`config.mk`:
```
export PLATFORM = ihp-sg13g2
export DESIGN_NAME = clock_set_ctrl_flat
export DESIGN_NICKNAME = d
export VERILOG_FILES = /design/src/rtl/clock_pkg.sv /design/src/rtl/clock_set_ctrl_if.sv /design/src/rtl/btn_repeat.sv /design/src/rtl/clock_set_ctrl.sv /design/src/flat_wrapper.sv
export SDC_FILE = /design/constraint.sdc
export NUM_CORES = 1
export LEC_CHECK = 0
export CAP_MARGIN = 20
export CORE_MARGIN = 30
export CORE_UTILIZATION = 58
export CTS_CLUSTER_SIZE = 5
export DETAILED_ROUTE_END_ITERATION = 16
export DONT_BUFFER_PORTS = 1
export MAX_ROUTING_LAYER = Metal4
export PLACE_DENSITY = 0.75
export REMOVE_ABC_BUFFERS = 1
export SYNTH_ARGS = -nofsm -noshare
export SYNTH_HDL_FRONTEND = slang
export SYNTH_SLANG_ARGS = --single-unit
```
`constraint.sdc`:
```
create_clock -name clk -period 1.3 [get_ports clk]
set_input_delay 0.065 -clock clk [delete_from_list [all_inputs] [get_ports clk]]
set_output_delay 0.065 -clock clk [all_outputs]
set_load 0.01 [all_outputs]
```
`src/rtl/clock_pkg.sv`:
```
// Shared mode encodings for the century-clock set controller.
package clock_pkg;

  localparam int MODE_W = 2;

  typedef enum logic [MODE_W-1:0] {
    MODE_RUN    = 2'b00,
    MODE_SET_HH = 2'b01,
    MODE_SET_MM = 2'b10
  } mode_e;

endpackage

```
`src/rtl/clock_set_ctrl_if.sv`:
```
// Button, tick and carry inputs plus stage-enable and display outputs of the set controller.
interface clock_set_ctrl_if;
  import clock_pkg::*;

  logic              tick_1hz;
  logic              btn_mode;
  logic              btn_inc;
  logic              ss_to_mm_en;
  logic              mm_to_hh_en;
  logic              hh_to_dd_en;
  logic              sec_en;
  logic              min_en;
  logic              hour_en;
  logic              day_en;
  logic              sec_clr;
  logic [MODE_W-1:0] mode;
  logic              blink;

  modport master (
    output tick_1hz, btn_mode, btn_inc, ss_to_mm_en, mm_to_hh_en, hh_to_dd_en,
    input  sec_en, min_en, hour_en, day_en, sec_clr, mode, blink
  );

  modport slave (
    input  tick_1hz, btn_mode, btn_inc, ss_to_mm_en, mm_to_hh_en, hh_to_dd_en,
    output sec_en, min_en, hour_en, day_en, sec_clr, mode, blink
  );

endinterface

```
`src/rtl/btn_repeat.sv`:
```
// Rising-edge press detector with hold-to-repeat; emits one-cycle registered pulses.
module btn_repeat #(
  parameter int HOLD_CYC = 25_000_000,
  parameter int RPT_CYC  = 5_000_000
) (
  input  logic clk,
  input  logic rst,
  input  logic btn,
  input  logic clr,
  output logic pulse
);

  localparam int              CNT_W      = $clog2(HOLD_CYC + 1);
  localparam logic [CNT_W-1:0] CNT_LAST   = CNT_W'(HOLD_CYC - 1);
  localparam logic [CNT_W-1:0] CNT_RELOAD = CNT_W'(HOLD_CYC - RPT_CYC);

  logic             btn_q, btn_d;
  logic             armed_q, armed_d;
  logic             pulse_q, pulse_d;
  logic [CNT_W-1:0] cnt_q, cnt_d;
  logic             rise_s;

  assign rise_s = btn & ~btn_q;

  // Only a fresh press arms the repeat, so a button held across clr stays silent.
  always_comb begin
    btn_d   = btn;
    armed_d = armed_q;
    cnt_d   = cnt_q;
    pulse_d = 1'b0;
    if (clr || !btn) begin
      armed_d = 1'b0;
      cnt_d   = {CNT_W{1'b0}};
    end else if (rise_s) begin
      armed_d = 1'b1;
      cnt_d   = {CNT_W{1'b0}};
      pulse_d = 1'b1;
    end else if (armed_q) begin
      if (cnt_q == CNT_LAST) begin
        pulse_d = 1'b1;
        cnt_d   = CNT_RELOAD;
      end else begin
        cnt_d = cnt_q + CNT_W'(1);
      end
    end else begin
      cnt_d = cnt_q;
    end
  end

  always_ff @(posedge clk or negedge rst) begin
    if (!rst) begin
      btn_q   <= 1'b0;
      armed_q <= 1'b0;
      pulse_q <= 1'b0;
      cnt_q   <= {CNT_W{1'b0}};
    end else begin
      btn_q   <= btn_d;
      armed_q <= armed_d;
      pulse_q <= pulse_d;
      cnt_q   <= cnt_d;
    end
  end

  assign pulse = pulse_q;

endmodule

```
`src/rtl/clock_set_ctrl.sv`:
```
// Mode/set controller for the sec -> min -> hour -> day chain: RUN passthrough,
// SET_HH / SET_MM single-field stepping with auto-repeat and idle timeout.
module clock_set_ctrl
  import clock_pkg::*;
#(
  parameter int HOLD_CYC  = 25_000_000,
  parameter int RPT_CYC   = 5_000_000,
  parameter int TIMEOUT_S = 10
) (
  input  logic             clk,
  input  logic             rst,
  clock_set_ctrl_if.slave  bus
);

  localparam int              TO_W    = $clog2(TIMEOUT_S + 1);
  localparam logic [TO_W-1:0] TO_LAST = TO_W'(TIMEOUT_S - 1);

  mode_e           state_q, state_d;
  logic [TO_W-1:0] to_cnt_q, to_cnt_d;
  logic            sec_clr_q, sec_clr_d;
  logic            blink_q, blink_d;
  logic            mode_btn_q, mode_btn_d;
  logic            mode_rise_s;
  logic            inc_clr_s;
  logic            inc_pulse_s;
  logic            sec_en_s, min_en_s, hour_en_s, day_en_s;

  assign mode_rise_s = bus.btn_mode & ~mode_btn_q;
  // Outside SET states, and on any mode press, the inc press is discarded and disarmed.
  assign inc_clr_s   = mode_rise_s | ((state_q != MODE_SET_HH) && (state_q != MODE_SET_MM));

  btn_repeat #(
    .HOLD_CYC (HOLD_CYC),
    .RPT_CYC  (RPT_CYC)
  ) u_inc_repeat (
    .clk   (clk),
    .rst   (rst),
    .btn   (bus.btn_inc),
    .clr   (inc_clr_s),
    .pulse (inc_pulse_s)
  );

  always_comb begin
    state_d    = state_q;
    to_cnt_d   = to_cnt_q;
    sec_clr_d  = 1'b0;
    blink_d    = blink_q;
    mode_btn_d = bus.btn_mode;
    case (state_q)
      MODE_RUN: begin
        to_cnt_d = {TO_W{1'b0}};
        if (mode_rise_s) state_d = MODE_SET_HH;
        else             state_d = MODE_RUN;
      end
      MODE_SET_HH, MODE_SET_MM: begin
        if (mode_rise_s) begin
          to_cnt_d  = {TO_W{1'b0}};
          state_d   = (state_q == MODE_SET_HH) ? MODE_SET_MM : MODE_RUN;
          sec_clr_d = (state_q == MODE_SET_MM);
        end else if (bus.btn_inc) begin
          // Held inc counts as continuous activity for the idle timeout.
          to_cnt_d = {TO_W{1'b0}};
        end else if (bus.tick_1hz) begin
          if (to_cnt_q == TO_LAST) begin
            state_d   = MODE_RUN;
            to_cnt_d  = {TO_W{1'b0}};
            sec_clr_d = (state_q == MODE_SET_MM);
          end else begin
            to_cnt_d = to_cnt_q + TO_W'(1);
          end
        end else begin
          to_cnt_d = to_cnt_q;
        end
      end
      default: begin
        state_d  = MODE_RUN;
        to_cnt_d = {TO_W{1'b0}};
      end
    endcase
    if (state_d == MODE_RUN)       blink_d = 1'b1;
    else if (state_d != state_q)   blink_d = 1'b1;
    else if (bus.tick_1hz)         blink_d = ~blink_q;
    else                           blink_d = blink_q;
  end

  always_ff @(posedge clk or negedge rst) begin
    if (!rst) begin
      state_q    <= MODE_RUN;
      to_cnt_q   <= {TO_W{1'b0}};
      sec_clr_q  <= 1'b0;
      blink_q    <= 1'b1;
      mode_btn_q <= 1'b0;
    end else begin
      state_q    <= state_d;
      to_cnt_q   <= to_cnt_d;
      sec_clr_q  <= sec_clr_d;
      blink_q    <= blink_d;
      mode_btn_q <= mode_btn_d;
    end
  end

  // Stage enables are combinational so RUN carries ripple through with no added latency.
  always_comb begin
    sec_en_s  = 1'b0;
    min_en_s  = 1'b0;
    hour_en_s = 1'b0;
    day_en_s  = 1'b0;
    if (!rst) begin
      sec_en_s  = 1'b0;
    end else begin
      case (state_q)
        MODE_RUN: begin
          sec_en_s  = bus.tick_1hz;
          min_en_s  = bus.ss_to_mm_en;
          hour_en_s = bus.mm_to_hh_en;
          day_en_s  = bus.hh_to_dd_en;
        end
        MODE_SET_HH: hour_en_s = inc_pulse_s;
        MODE_SET_MM: min_en_s  = inc_pulse_s;
        default: begin
          sec_en_s  = bus.tick_1hz;
          min_en_s  = bus.ss_to_mm_en;
          hour_en_s = bus.mm_to_hh_en;
          day_en_s  = bus.hh_to_dd_en;
        end
      endcase
    end
  end

  assign bus.sec_en  = sec_en_s;
  assign bus.min_en  = min_en_s;
  assign bus.hour_en = hour_en_s;
  assign bus.day_en  = day_en_s;
  assign bus.sec_clr = sec_clr_q;
  assign bus.mode    = state_q;
  assign bus.blink   = blink_q;

endmodule

```
`src/flat_wrapper.sv`:
```
// flat-port wrapper written by rule: the top's interface ports become plain ports
module clock_set_ctrl_flat import clock_pkg::*;
#(
  parameter int HOLD_CYC  = 25_000_000,
  parameter int RPT_CYC   = 5_000_000,
  parameter int TIMEOUT_S = 10
)
  (clk, rst, bus_tick_1hz, bus_btn_mode, bus_btn_inc, bus_ss_to_mm_en, bus_mm_to_hh_en, bus_hh_to_dd_en, bus_sec_en, bus_min_en, bus_hour_en, bus_day_en, bus_sec_clr, bus_mode, bus_blink);
  clock_set_ctrl_if bus_i ();
  input  logic clk;
  input  logic rst;
  input wire logic [$bits(bus_i.tick_1hz)-1:0] bus_tick_1hz;
  input wire logic [$bits(bus_i.btn_mode)-1:0] bus_btn_mode;
  input wire logic [$bits(bus_i.btn_inc)-1:0] bus_btn_inc;
  input wire logic [$bits(bus_i.ss_to_mm_en)-1:0] bus_ss_to_mm_en;
  input wire logic [$bits(bus_i.mm_to_hh_en)-1:0] bus_mm_to_hh_en;
  input wire logic [$bits(bus_i.hh_to_dd_en)-1:0] bus_hh_to_dd_en;
  output wire logic [$bits(bus_i.sec_en)-1:0] bus_sec_en;
  output wire logic [$bits(bus_i.min_en)-1:0] bus_min_en;
  output wire logic [$bits(bus_i.hour_en)-1:0] bus_hour_en;
  output wire logic [$bits(bus_i.day_en)-1:0] bus_day_en;
  output wire logic [$bits(bus_i.sec_clr)-1:0] bus_sec_clr;
  output wire logic [$bits(bus_i.mode)-1:0] bus_mode;
  output wire logic [$bits(bus_i.blink)-1:0] bus_blink;
  assign bus_i.tick_1hz = bus_tick_1hz;
  assign bus_i.btn_mode = bus_btn_mode;
  assign bus_i.btn_inc = bus_btn_inc;
  assign bus_i.ss_to_mm_en = bus_ss_to_mm_en;
  assign bus_i.mm_to_hh_en = bus_mm_to_hh_en;
  assign bus_i.hh_to_dd_en = bus_hh_to_dd_en;
  assign bus_sec_en = bus_i.sec_en;
  assign bus_min_en = bus_i.min_en;
  assign bus_hour_en = bus_i.hour_en;
  assign bus_day_en = bus_i.day_en;
  assign bus_sec_clr = bus_i.sec_clr;
  assign bus_mode = bus_i.mode;
  assign bus_blink = bus_i.blink;
  clock_set_ctrl #(.HOLD_CYC(HOLD_CYC), .RPT_CYC(RPT_CYC), .TIMEOUT_S(TIMEOUT_S)) u_core (.clk(clk), .rst(rst), .bus(bus_i));
endmodule
```
==> results of run 1 <==
-- report_power, final --
group / internal, µW / switching [µW]
sequential: 1620 / 30.3
clock: 260 / 265
combinational: 126 / 223
-- through the flow --
step                setup slack, ns  hold WS, ns  instance area, µm²
floorplan                   -0.1709      0.09723                3545
global placement            0.08793      0.09804                3676
detailed placement          0.02722      0.09799                3676
CTS                        0.001037     0.003317                3888
global route               0.002281     0.009611                3981
finish                      0.05942     0.008404                3981
-- cells in the final DEF (no fill, tap or decap), types with 6 or more instances in the layout --
master,synthesis,final
nand2b_1,6,6
xor2_1,9,9
dfrbpq_1,37,36
xnor2_1,13,13
nand4_1,12,12
buf_4,0,10
inv_1,6,9
nor2_1,30,30
o21ai_1,8,8
nand2_1,17,17
nor2b_1,6,6
nand3_1,14,14
a21oi_1,12,12
buf_1,2,22
-- cell type report --
type	count	share of cell area (%)
Clock buffer	9	3.282
Inverter	6	0.8204
Clock inverter	3	0.4102
Sequential cell	37	45.58
Multi-Input combinational cell	166	42.98
Timing Repair Buffer	31	6.928
-- synthesized netlist by cell type --
master    count
inv_1         6
buf_2         4
a21oi_1      12
nor4_2        1
nor2b_1       6
a21o_1        2
nor4_1        5
nor3_2        2
and3_1        4
nor3_1        5
o21ai_1       8
dfrbpq_1     37
or4_2         2
nand2b_1      6
a22oi_1       1
or4_1         4
or3_2         2
xor2_1        9
or2_2         1
nand4_1      12
nand3b_1      1
buf_1         2
and2_1        5
xnor2_1      13
nand2_1      17
nor2_1       30
nand3_1      14
and4_1        3
mux2_1        1
-- sequential cells by signal (all words and copies together), names as in the netlist --
register	flops
u_core.mode_btn_q	1
u_core.u_inc_repeat.armed_q	1
u_core.u_inc_repeat.btn_q	1
u_core.bus.blink	1
u_core.u_inc_repeat.pulse	1
u_core.u_inc_repeat.cnt_q	25
u_core.bus.mode	2
u_core.bus.sec_clr	1
u_core.to_cnt_q	4
-- cell families after synthesis --
logic type	share of synthesized area (%)
simple gates	31.84
flops	50.40
compound gates	6.054
xor+xnor	8.880
buf+inv	2.321
mux	0.5045
-- path summary, 6_finish.rpt --
path / cells after the start / slack, ns / end / start
worst max register to register: 6 / 0.06 / u_core.u_inc_repeat.cnt_q[22]$_DFFE_PN0P_ / u_core.u_inc_repeat.cnt_q[8]$_DFFE_PN0P_
min in group asynchronous: 2 / 0.47 / u_core.u_inc_repeat.cnt_q[9]$_DFFE_PN0P_ / rst
max in group asynchronous: 4 / 0.26 / u_core.u_inc_repeat.cnt_q[15]$_DFFE_PN0P_ / rst
worst min register to register: 2 / 0.32 / u_core.to_cnt_q[3]$_DFFE_PN0P_ / u_core.to_cnt_q[3]$_DFFE_PN0P_
worst min-delay path: 2 / 0.008 / u_core.to_cnt_q[3]$_DFFE_PN0P_ / bus_btn_inc
worst max-delay path: 6 / 0.06 / u_core.u_inc_repeat.cnt_q[22]$_DFFE_PN0P_ / u_core.u_inc_repeat.cnt_q[8]$_DFFE_PN0P_
-- per-layer routing --
layer	global-route usage (%)	part of all wire, %	up-vias
Metal1	-	-	855
Metal4	0	4.1	0
Metal3	6.797	43	70
Metal2	11.39	53	790
Metal5	-	0	-
-- worst max-delay path, cell delays in order, from the launching register on --
cell      delay (ns)
dfrbpq_1        0.26
nand4_1         0.19
nor4_2          0.16
buf_2           0.15
nand3_1         0.13
or4_1           0.18
nand3_1         0.05
-- repair_timing --
item | CTS | global route
hold buffers | 4 | 0
resized for setup | 0 | 5
setup endpoints to repair | 0 | 11
setup buffers | 0 | 3
hold endpoints to repair | 43 | 0
==> metrics.md, run 1 <==
| Metric | Value |
|---|---|
| Num tapcells | `0` |
| Worst hold-check path type | `primary input to flip-flop` |
| Cells after synthesis | `around 220` |
| DRC | `0` |
| Clock slew seen by the registers of the worst setup and hold paths | `0.04 ns` |
| Core Util, Final | `roughly 67%` |
| Clock buffer depth | `2` |
| Metal3 routed WL | `2810 µm` |
| Setup TNS | `0 ns` |
| Largest net degree at the start of global routing | `38` |
| Metal2 Wirelength | `around 3400 µm` |
| CTS tree | `built` |
| Worst slew pin tran | `0.2750 ns` |
| Clk sinks | `37` |
| Total Die Area | `a little under 20,000 µm²` |
| Core ar. | `5915 µm²` |
| Vias in the first global route | `1,654` |
| Critical Path End Type | `flip-flop` |
| Footprint of the multi-input gates | `1711 µm²` |
| Final Hold Viols | `0` |
| Number of core rows | `20` |
| Synth area leader | `dfrbpq_1` |
| Crit start category | `flip-flop` |
| Seq cells post-synth | `37` |
| Root Buffer | `buf_4` |
| Gr ovfl total | `0` |
| Relative slew margins | `between 80% and 90%` |
| Num CTS Buffers | `9` |
| Worst endpoint required time | `1.40 ns` |
| Vias per cell | `6.806` |
| Layout fillers | `273` |
| Gr usage total | `between 6 and 7%` |
| Nets | `around 260` |
| Final setup viols | `0` |
| Post-Syn Area | `approximately 3600 µm²` |
| Pins over their fanout limit | `0` |
| Critical path class | `flip-flop to flip-flop` |
| Max Cap Violations | `0` |
| Final Wtd Congestion | `roughly 0.59` |
| Unrepaired setup endpoints after global routing | `yes` |
| Drt wl/cell | `25.84 µm` |
| Pre-antenna DRT Iters | `4` |
| Tot Pwr | `2528 µW` |
| F_max | `806.1 MHz` |
| Sequential fraction of the synthesis area | `roughly 50%` |
| Yosys cell types | `29` |
| Synthesis-to-finish area growth | `10.70%` |
| H-tree levels | `3` |
| VDD IR max | `5.633 mV` |
| Port buffer count | `0` |
| Area contributors post-synth | `dfrbpq_1, nor2_1, xnor2_1, nand4_1, xor2_1` |
| Via count | `1,715` |
| Starting Density | `60.80%` |
| Worst-path maximum fanout | `6` |
| Cell leakage power | `0.1412 µW` |
| Power Dens Cells | `approximately 640 nW/µm²` |
| Share of the synthesized area in the top cell type | `50.40%` |
| Fin crit period | `~1.2 ns` |
| Max-slew violations | `0` |
| Final wirelength | `6511 µm` |
| Die Wd | `~140 µm` |
| Post-route ant nets | `0` |
| Routed Metal4 length | `268 µm` |
| Drt first-iter violations | `around 120` |
| Clock Latency Late Sink | `between 0.2 and 0.25 ns` |
| Layout Cells excl Fill | `252` |
| Yosys warns | `1` |
| Syn_area_per_cell | `16.73 µm²` |
| Chip Height | `138.7 µm` |
| DP HPWL | `4514 µm` |
| Setup Skew | `between 0.004 and 0.005 ns` |
| Initial antenna violation count | `0` |
| First-pass GRT wire length | `roughly 10000 µm` |
| Diodes inserted | `0` |
| Top Ports | `16` |
| Period utilisation layout | `95.43%` |
| Share of layout cells above drive strength 1 | `under 10%` |
| Status | `finished clean` |
| Reg area | `1814 µm²` |
| CP arrival | `1.35 ns` |
| Placed Cells | `227` |
No activity file was read; power rests on OpenSTA's default activity.
==> run 2: changes to the inputs <==
Clock period 1.3 ns to 1.2 ns, I/O delays scaled along.
==> metrics.md, run 2 (same netlist as run 1, synthesis figures left out) <==
| Metric | Value |
|---|---|
| Total Die Area | `between 15,000 and 20,000 µm²` |
| Vias per cell | `between 6 and 7` |
| Crit start category | `flip-flop` |
| Num tapcells | `0` |
| Top register by number of flip-flops | `u_core.u_inc_repeat.cnt_q` |
| Max-slew violations | `0` |
| Status | `finished, violations left` |
| Final setup viols | `0` |
| Share of layout cells above drive strength 1 | `between 10% and 20%` |
| Drt wl/cell | `approximately 26 µm` |
| Commonest non-fill, non-tap cells in the layout | `buf_1, nor2_1, dfrbpq_1, nand2_1, nand3_1` |
| Setup Skew | `a little over 0.004 ns` |
| Via count | `~1,800` |
| Num CTS Buffers | `9` |
| Core Util, Final | `71.35%` |
| First-pass GRT wire length | `roughly 11,000 µm` |
| Violated checks | `max-fanout violations` |
| Drt first-iter violations | `156` |
| Sequential Power Share | `roughly two thirds` |
| Worst slew pin tran | `0.2238 ns` |
| Chip Height | `between 100 and 150 µm` |
| Clock slew seen by the registers of the worst setup and hold paths | `roughly 0.040 ns` |
| Unrepaired setup endpoints after global routing | `yes` |
| Worst-path maximum fanout | `7` |
| Largest net degree at the start of global routing | `42` |
| Post-route ant nets | `0` |
| Final Wtd Congestion | `0.5940` |
| Layout Cells excl Fill | `267` |
| Placed Cells | `~240` |
| Most common cell after layout, fill and taps aside | `buf_1` |
| Clock Latency Late Sink | `0.23 ns` |
| Number of core rows | `20` |
| Port buffer count | `0` |
| F_max | `848.2 MHz` |
| Pins over their fanout limit | `1` |
| Cell leakage power | `about 0.13 µW` |
| Synthesis-to-finish area growth | `17.36%` |
| Gr ovfl total | `0` |
| Max FFs per register | `25` |
| CTS tree | `built` |
| Period utilisation layout | `98.25%` |
| Clk sinks | `37` |
| Psw | `572.2 µW` |
| Gr usage total | `6.708%` |
| Max Cap Violations | `0` |
| Initial antenna violation count | `0` |
| Worst endpoint required time | `about 1.3 ns` |
| Net Sw Frac | `20.73%` |
| VDD IR max | `3.839 mV` |
| Critical Path End Type | `flip-flop` |
| DRC | `0` |
| Cell-internal power | `2188 µW` |
| Worst hold-check path type | `primary input to flip-flop` |
| Tot Pwr | `2761 µW` |
| DP HPWL | `approximately 4800 µm` |
| Fin crit period | `1.179 ns` |
| WHS | `0.01324 ns` |
| Die Wd | `138.7 µm` |
| Clock buffer depth | `2` |
| Relative slew margins | `91.07%` |
| H-tree levels | `3` |
| Vias in the first global route | `1,704` |
| Core ar. | `approximately 5900 µm²` |
| CP arrival | `1.28 ns` |
| Starting Density | `between 60% and 70%` |
| Nets | `between 200 and 300` |
| Power Dens Cells | `654.1 nW/µm²` |
| Root Buffer | `buf_4` |
| Pre-antenna DRT Iters | `4` |
| Critical path class | `flip-flop to flip-flop` |
| Diodes inserted | `0` |
| Comb pwr share | `14.4%` |
| Top Ports | `16` |
| Final wirelength | `6983 µm` |
| Clock share of power | `about a fifth` |
| Final Hold Viols | `0` |
-- run 2: changes by cell type in the layout (fill, tap and decap cells not counted), sizes merged --
cell / change
dlygate4sd3: -1
buf: +16
-- run 2: cell type report --
type	instances	area (µm²)
Clock buffer	9	130.6
Fill cell	267	1695
Multi-Input combinational cell	166	1760
Timing Repair Buffer	46	451.8
Clock inverter	3	16.33
Inverter	6	32.66
Sequential cell	37	1829
-- run 2: timing repair --
action | 4_1_cts | 5_1_grt
resized for setup | 7 | 17
pin swaps | 8 | 20
setup buffers | 5 | 8
hold buffers | 3 | 1
setup endpoints to repair | 7 | 24
hold endpoints to repair | 43 | 37
-- run 2: power groups by stage --
stage                     Sequential (µW)  Clock [µW]  Combinational [µW]
after global placement               1810           0                 337
after global routing                 1800         626                 437
after floorplan                      1840           0                 196
after detailed placement             1810           0                 355
final                                1790         568                 398
after CTS                            1790         578                 363
-- run 2: through the flow --
stage | area (µm²) | worst slack (ns) | setup TNS [ns]
2_1_floorplan | 3545 | -0.2709 | -1.933
3_3_place_gp | 3758 | -0.006470 | -0.006470
3_5_place_dp | 3758 | -0.02292 | -0.03215
4_1_cts | 4028 | 0.001298 | 0
5_1_grt | 4220 | -0.03093 | -0.1908
6_report | 4220 | 0.02104 | 0
-- run 2: worst paths after layout --
path / slack (ns) / endpoint / startpoint / cells after the start
hold / removal: 0.01 / u_core.to_cnt_q[2]$_DFFE_PN0P_ / bus_tick_1hz / 3
hold reg to reg: 0.32 / u_core.u_inc_repeat.pulse$_DFF_PN0_ / u_core.u_inc_repeat.btn_q$_DFF_PN0_ / 1
setup / recovery: 0.02 / u_core.u_inc_repeat.cnt_q[21]$_DFFE_PN0P_ / u_core.u_inc_repeat.cnt_q[8]$_DFFE_PN0P_ / 7
min in group asynchronous: 0.04 / u_core.u_inc_repeat.cnt_q[2]$_DFFE_PN0P_ / rst / 1
setup reg to reg: 0.02 / u_core.u_inc_repeat.cnt_q[21]$_DFFE_PN0P_ / u_core.u_inc_repeat.cnt_q[8]$_DFFE_PN0P_ / 7
max in group asynchronous: 1.13 / u_core.bus.blink$_DFFE_PN1P_ / rst / 1
-- run 2: routing by layer --
metal	share of wire, %	routed length [µm]	global-route usage (%)	up-vias
Metal1	-	-	-	889
Metal2	54	3745	12.60	840
Metal3	42	2918	7.341	61
Metal4	4.6	319	0	0
Metal5	0	0	-	-
-- run 2: worst max-delay path, cell delays in order, from the launching register on --
cell and delay [ns]:
dfrbpq_2 0.22, nand4_1 0.10, buf_2 0.11, nor4_2 0.14, buf_4 0.15, nand4_1 0.12, xor2_1 0.13, nor2_1 0.08
==> run 3: changes to the inputs <==
Settings changed: REMOVE_ABC_BUFFERS 1 to not set.
==> metrics.md, run 3 (same netlist as run 1, synthesis figures left out) <==
| Metric | Value |
|---|---|
| Most common cell after layout, fill and taps aside | `buf_1` |
| Gr usage total | `roughly 6.6%` |
| Violated checks | `max-fanout violations` |
| Status | `finished, violations left` |
| F_max | `838.1 MHz` |
| Worst endpoint required time | `~1.3 ns` |
| Diodes inserted | `0` |
| Final Hold Viols | `0` |
| Port buffer count | `0` |
| Share of layout cells above drive strength 1 | `roughly 17%` |
| Final setup viols | `0` |
| Root Buffer | `buf_4` |
| Max Cap Violations | `0` |
| Number of core rows | `20` |
| Metal2 Wirelength | `4045 µm` |
| Unrepaired setup endpoints after global routing | `yes` |
| Clock Latency Late Sink | `0.22 ns` |
| Max-slew violations | `0` |
| VDD IR max | `approximately 4.5 mV` |
| Max FFs per register | `25` |
| CP max stage cell | `nor4_2` |
| Largest net degree at the start of global routing | `42` |
| Cell leakage power | `0.1289 µW` |
| Nets | `271` |
| H-tree levels | `3` |
| Top register by number of flip-flops | `u_core.u_inc_repeat.cnt_q` |
| First-pass GRT wire length | `between 10,000 and 15,000 µm` |
| Clock slew seen by the registers of the worst setup and hold paths | `0.04 ns` |
| CP arrival | `between 1 and 1.5 ns` |
| Clk sinks | `37` |
| Crit path top cell by count | `nand3_1` |
| Clock buffer depth | `2` |
| Starting Density | `60.80%` |
| Vias per cell | `around 6.6` |
| Worst hold-check path type | `primary input to flip-flop` |
| FF-to-FF setup slack | `roughly 0.0068 ns` |
| Critical Path End Type | `flip-flop` |
| Post-route ant nets | `0` |
| Crit-path max cell delay | `0.20 ns` |
| Critical path, cell by cell | `nand4_1 -> nor4_2 -> buf_4 -> nand3_1 -> or4_1 -> nand3_1` |
| Period utilisation layout | `99.44%` |
| Metal3 routed WL | `roughly 2800 µm` |
| Total Die Area | `19,250 µm²` |
| DRC | `0` |
| Num tapcells | `0` |
| CTS tree | `built` |
| Core ar. | `5915 µm²` |
| Pins over their fanout limit | `1` |
| Syn_nets | `223` |
| Num CTS Buffers | `9` |
| Placed instance area | `3745 µm²` |
| Setup TNS | `0 ns` |
| Relative slew margins | `slightly above 90%` |
| Pre-antenna DRT Iters | `4` |
| Initial antenna violation count | `0` |
| Worst-path maximum fanout | `7` |
| Routed Metal4 length | `326 µm` |
| Worst path bufs/invs | `1` |
| WHS | `0.02346 ns` |
| Final wirelength | `7164 µm` |
| Fin crit period | `1.193 ns` |
| Chip Height | `about 140 µm` |
| Synthesis-to-finish area growth | `16.35%` |
| Final Cell Area | `4184 µm²` |
| Layout fillers | `276` |
| Worst slew pin tran | `0.2222 ns` |
| Top Ports | `16` |
| Crit start category | `flip-flop` |
| Setup Skew | `~0.0036 ns` |
| Power Dens Cells | `656.5 nW/µm²` |
| Via count | `1,739` |
| Drt wl/cell | `27.14 µm` |
| Commonest non-fill, non-tap cells in the layout | `buf_1, nor2_1, dfrbpq_1, nand2_1, nand3_1` |
| Die Wd | `138.7 µm` |
| Drt first-iter violations | `95` |
| Gr ovfl total | `0` |
| Crit path max-delay family | `simple AND/OR/NAND/NOR gates` |
| Final Wtd Congestion | `about 0.63` |
| Vias in the first global route | `about 1,700` |
| Critical path class | `flip-flop to flip-flop` |
| DP HPWL | `4920 µm` |
## run 3: cell types whose count changed in the layout (fill, tap and decap cells not counted)
| cell | change |
|---|---|
| buf_2 | -2 |
| and4_1 | -1 |
| and4_2 | +1 |
| buf_8 | -1 |
| nand2_1 | -1 |
| nand2_2 | +1 |
## run 3: path summary, 6_finish.rpt
| kind | cells past startpoint | startpoint | to |
|---|---|---|---|
| setup / recovery | 6 | u_core.u_inc_repeat.cnt_q[13]$_DFFE_PN0P_ | u_core.u_inc_repeat.cnt_q[19]$_DFFE_PN0P_ |
| max in group asynchronous | 1 | rst | u_core.u_inc_repeat.cnt_q[23]$_DFFE_PN0P_ |
| hold / removal | 2 | bus_btn_inc | u_core.to_cnt_q[0]$_DFFE_PN0P_ |
| min in group asynchronous | 1 | rst | u_core.to_cnt_q[0]$_DFFE_PN0P_ |
| setup reg to reg | 6 | u_core.u_inc_repeat.cnt_q[13]$_DFFE_PN0P_ | u_core.u_inc_repeat.cnt_q[19]$_DFFE_PN0P_ |
| hold reg to reg | 1 | u_core.u_inc_repeat.btn_q$_DFF_PN0_ | u_core.u_inc_repeat.pulse$_DFF_PN0_ |
## run 3: final cells by class
cell class | instances | area (µm²) | area share [%]
Multi-Input combinational cell | 166 | 1765 | 42.19
Clock buffer | 9 | 130.6 | 3.122
Sequential cell | 37 | 1829 | 43.71
Inverter | 6 | 32.66 | 0.7806
Timing Repair Buffer | 43 | 410.1 | 9.801
Clock inverter | 3 | 16.33 | 0.3903
## run 3: what timing repair did
item | 4_1_cts | 5_1_grt
endpoints found under the setup margin | 3 | 24
endpoints found under the hold margin | 44 | 37
pin swaps | 2 | 16
resized for setup | 1 | 24
hold buffers | 3 | 1
setup buffers | 2 | 11
## run 3: metrics by stage
stage / cells / setup WS [ns] / utilization, % / power (µW)
floorplan: 215 / 0.007144 / - / 2059
global placement: 236 / 0.04323 / 63.31 / 2135
detailed placement: 236 / -0.01874 / 63.31 / 2157
CTS: 253 / 0.003894 / 67.06 / 2723
global route: 264 / -0.05968 / 70.74 / 2847
finish: 264 / 0.006774 / 70.74 / 2747
## run 3: routing by layer
| metal | vias up | global-route usage [%] | share of wire, % |
|---|---|---|---|
| Metal1 | 879 | - | - |
| Metal3 | 66 | 6.960 | 39 |
| Metal5 | - | - | 0 |
| Metal4 | 0 | 0.1867 | 4.6 |
| Metal2 | 794 | 12.51 | 56 |
## run 3: power breakdown
part	switching, µW	total (µW)	internal, µW
registers	29.0	1790	1760
clock network	283	565	282
logic	253	393	140
total	565	2750	2180
## run 3: worst register-to-register path, stage by stage (launching register included)
cell and delay (ns):
dfrbpq_1 0.19, nand4_1 0.18, nor4_2 0.20, buf_4 0.16, nand3_1 0.11, or4_1 0.18, nand3_1 0.05
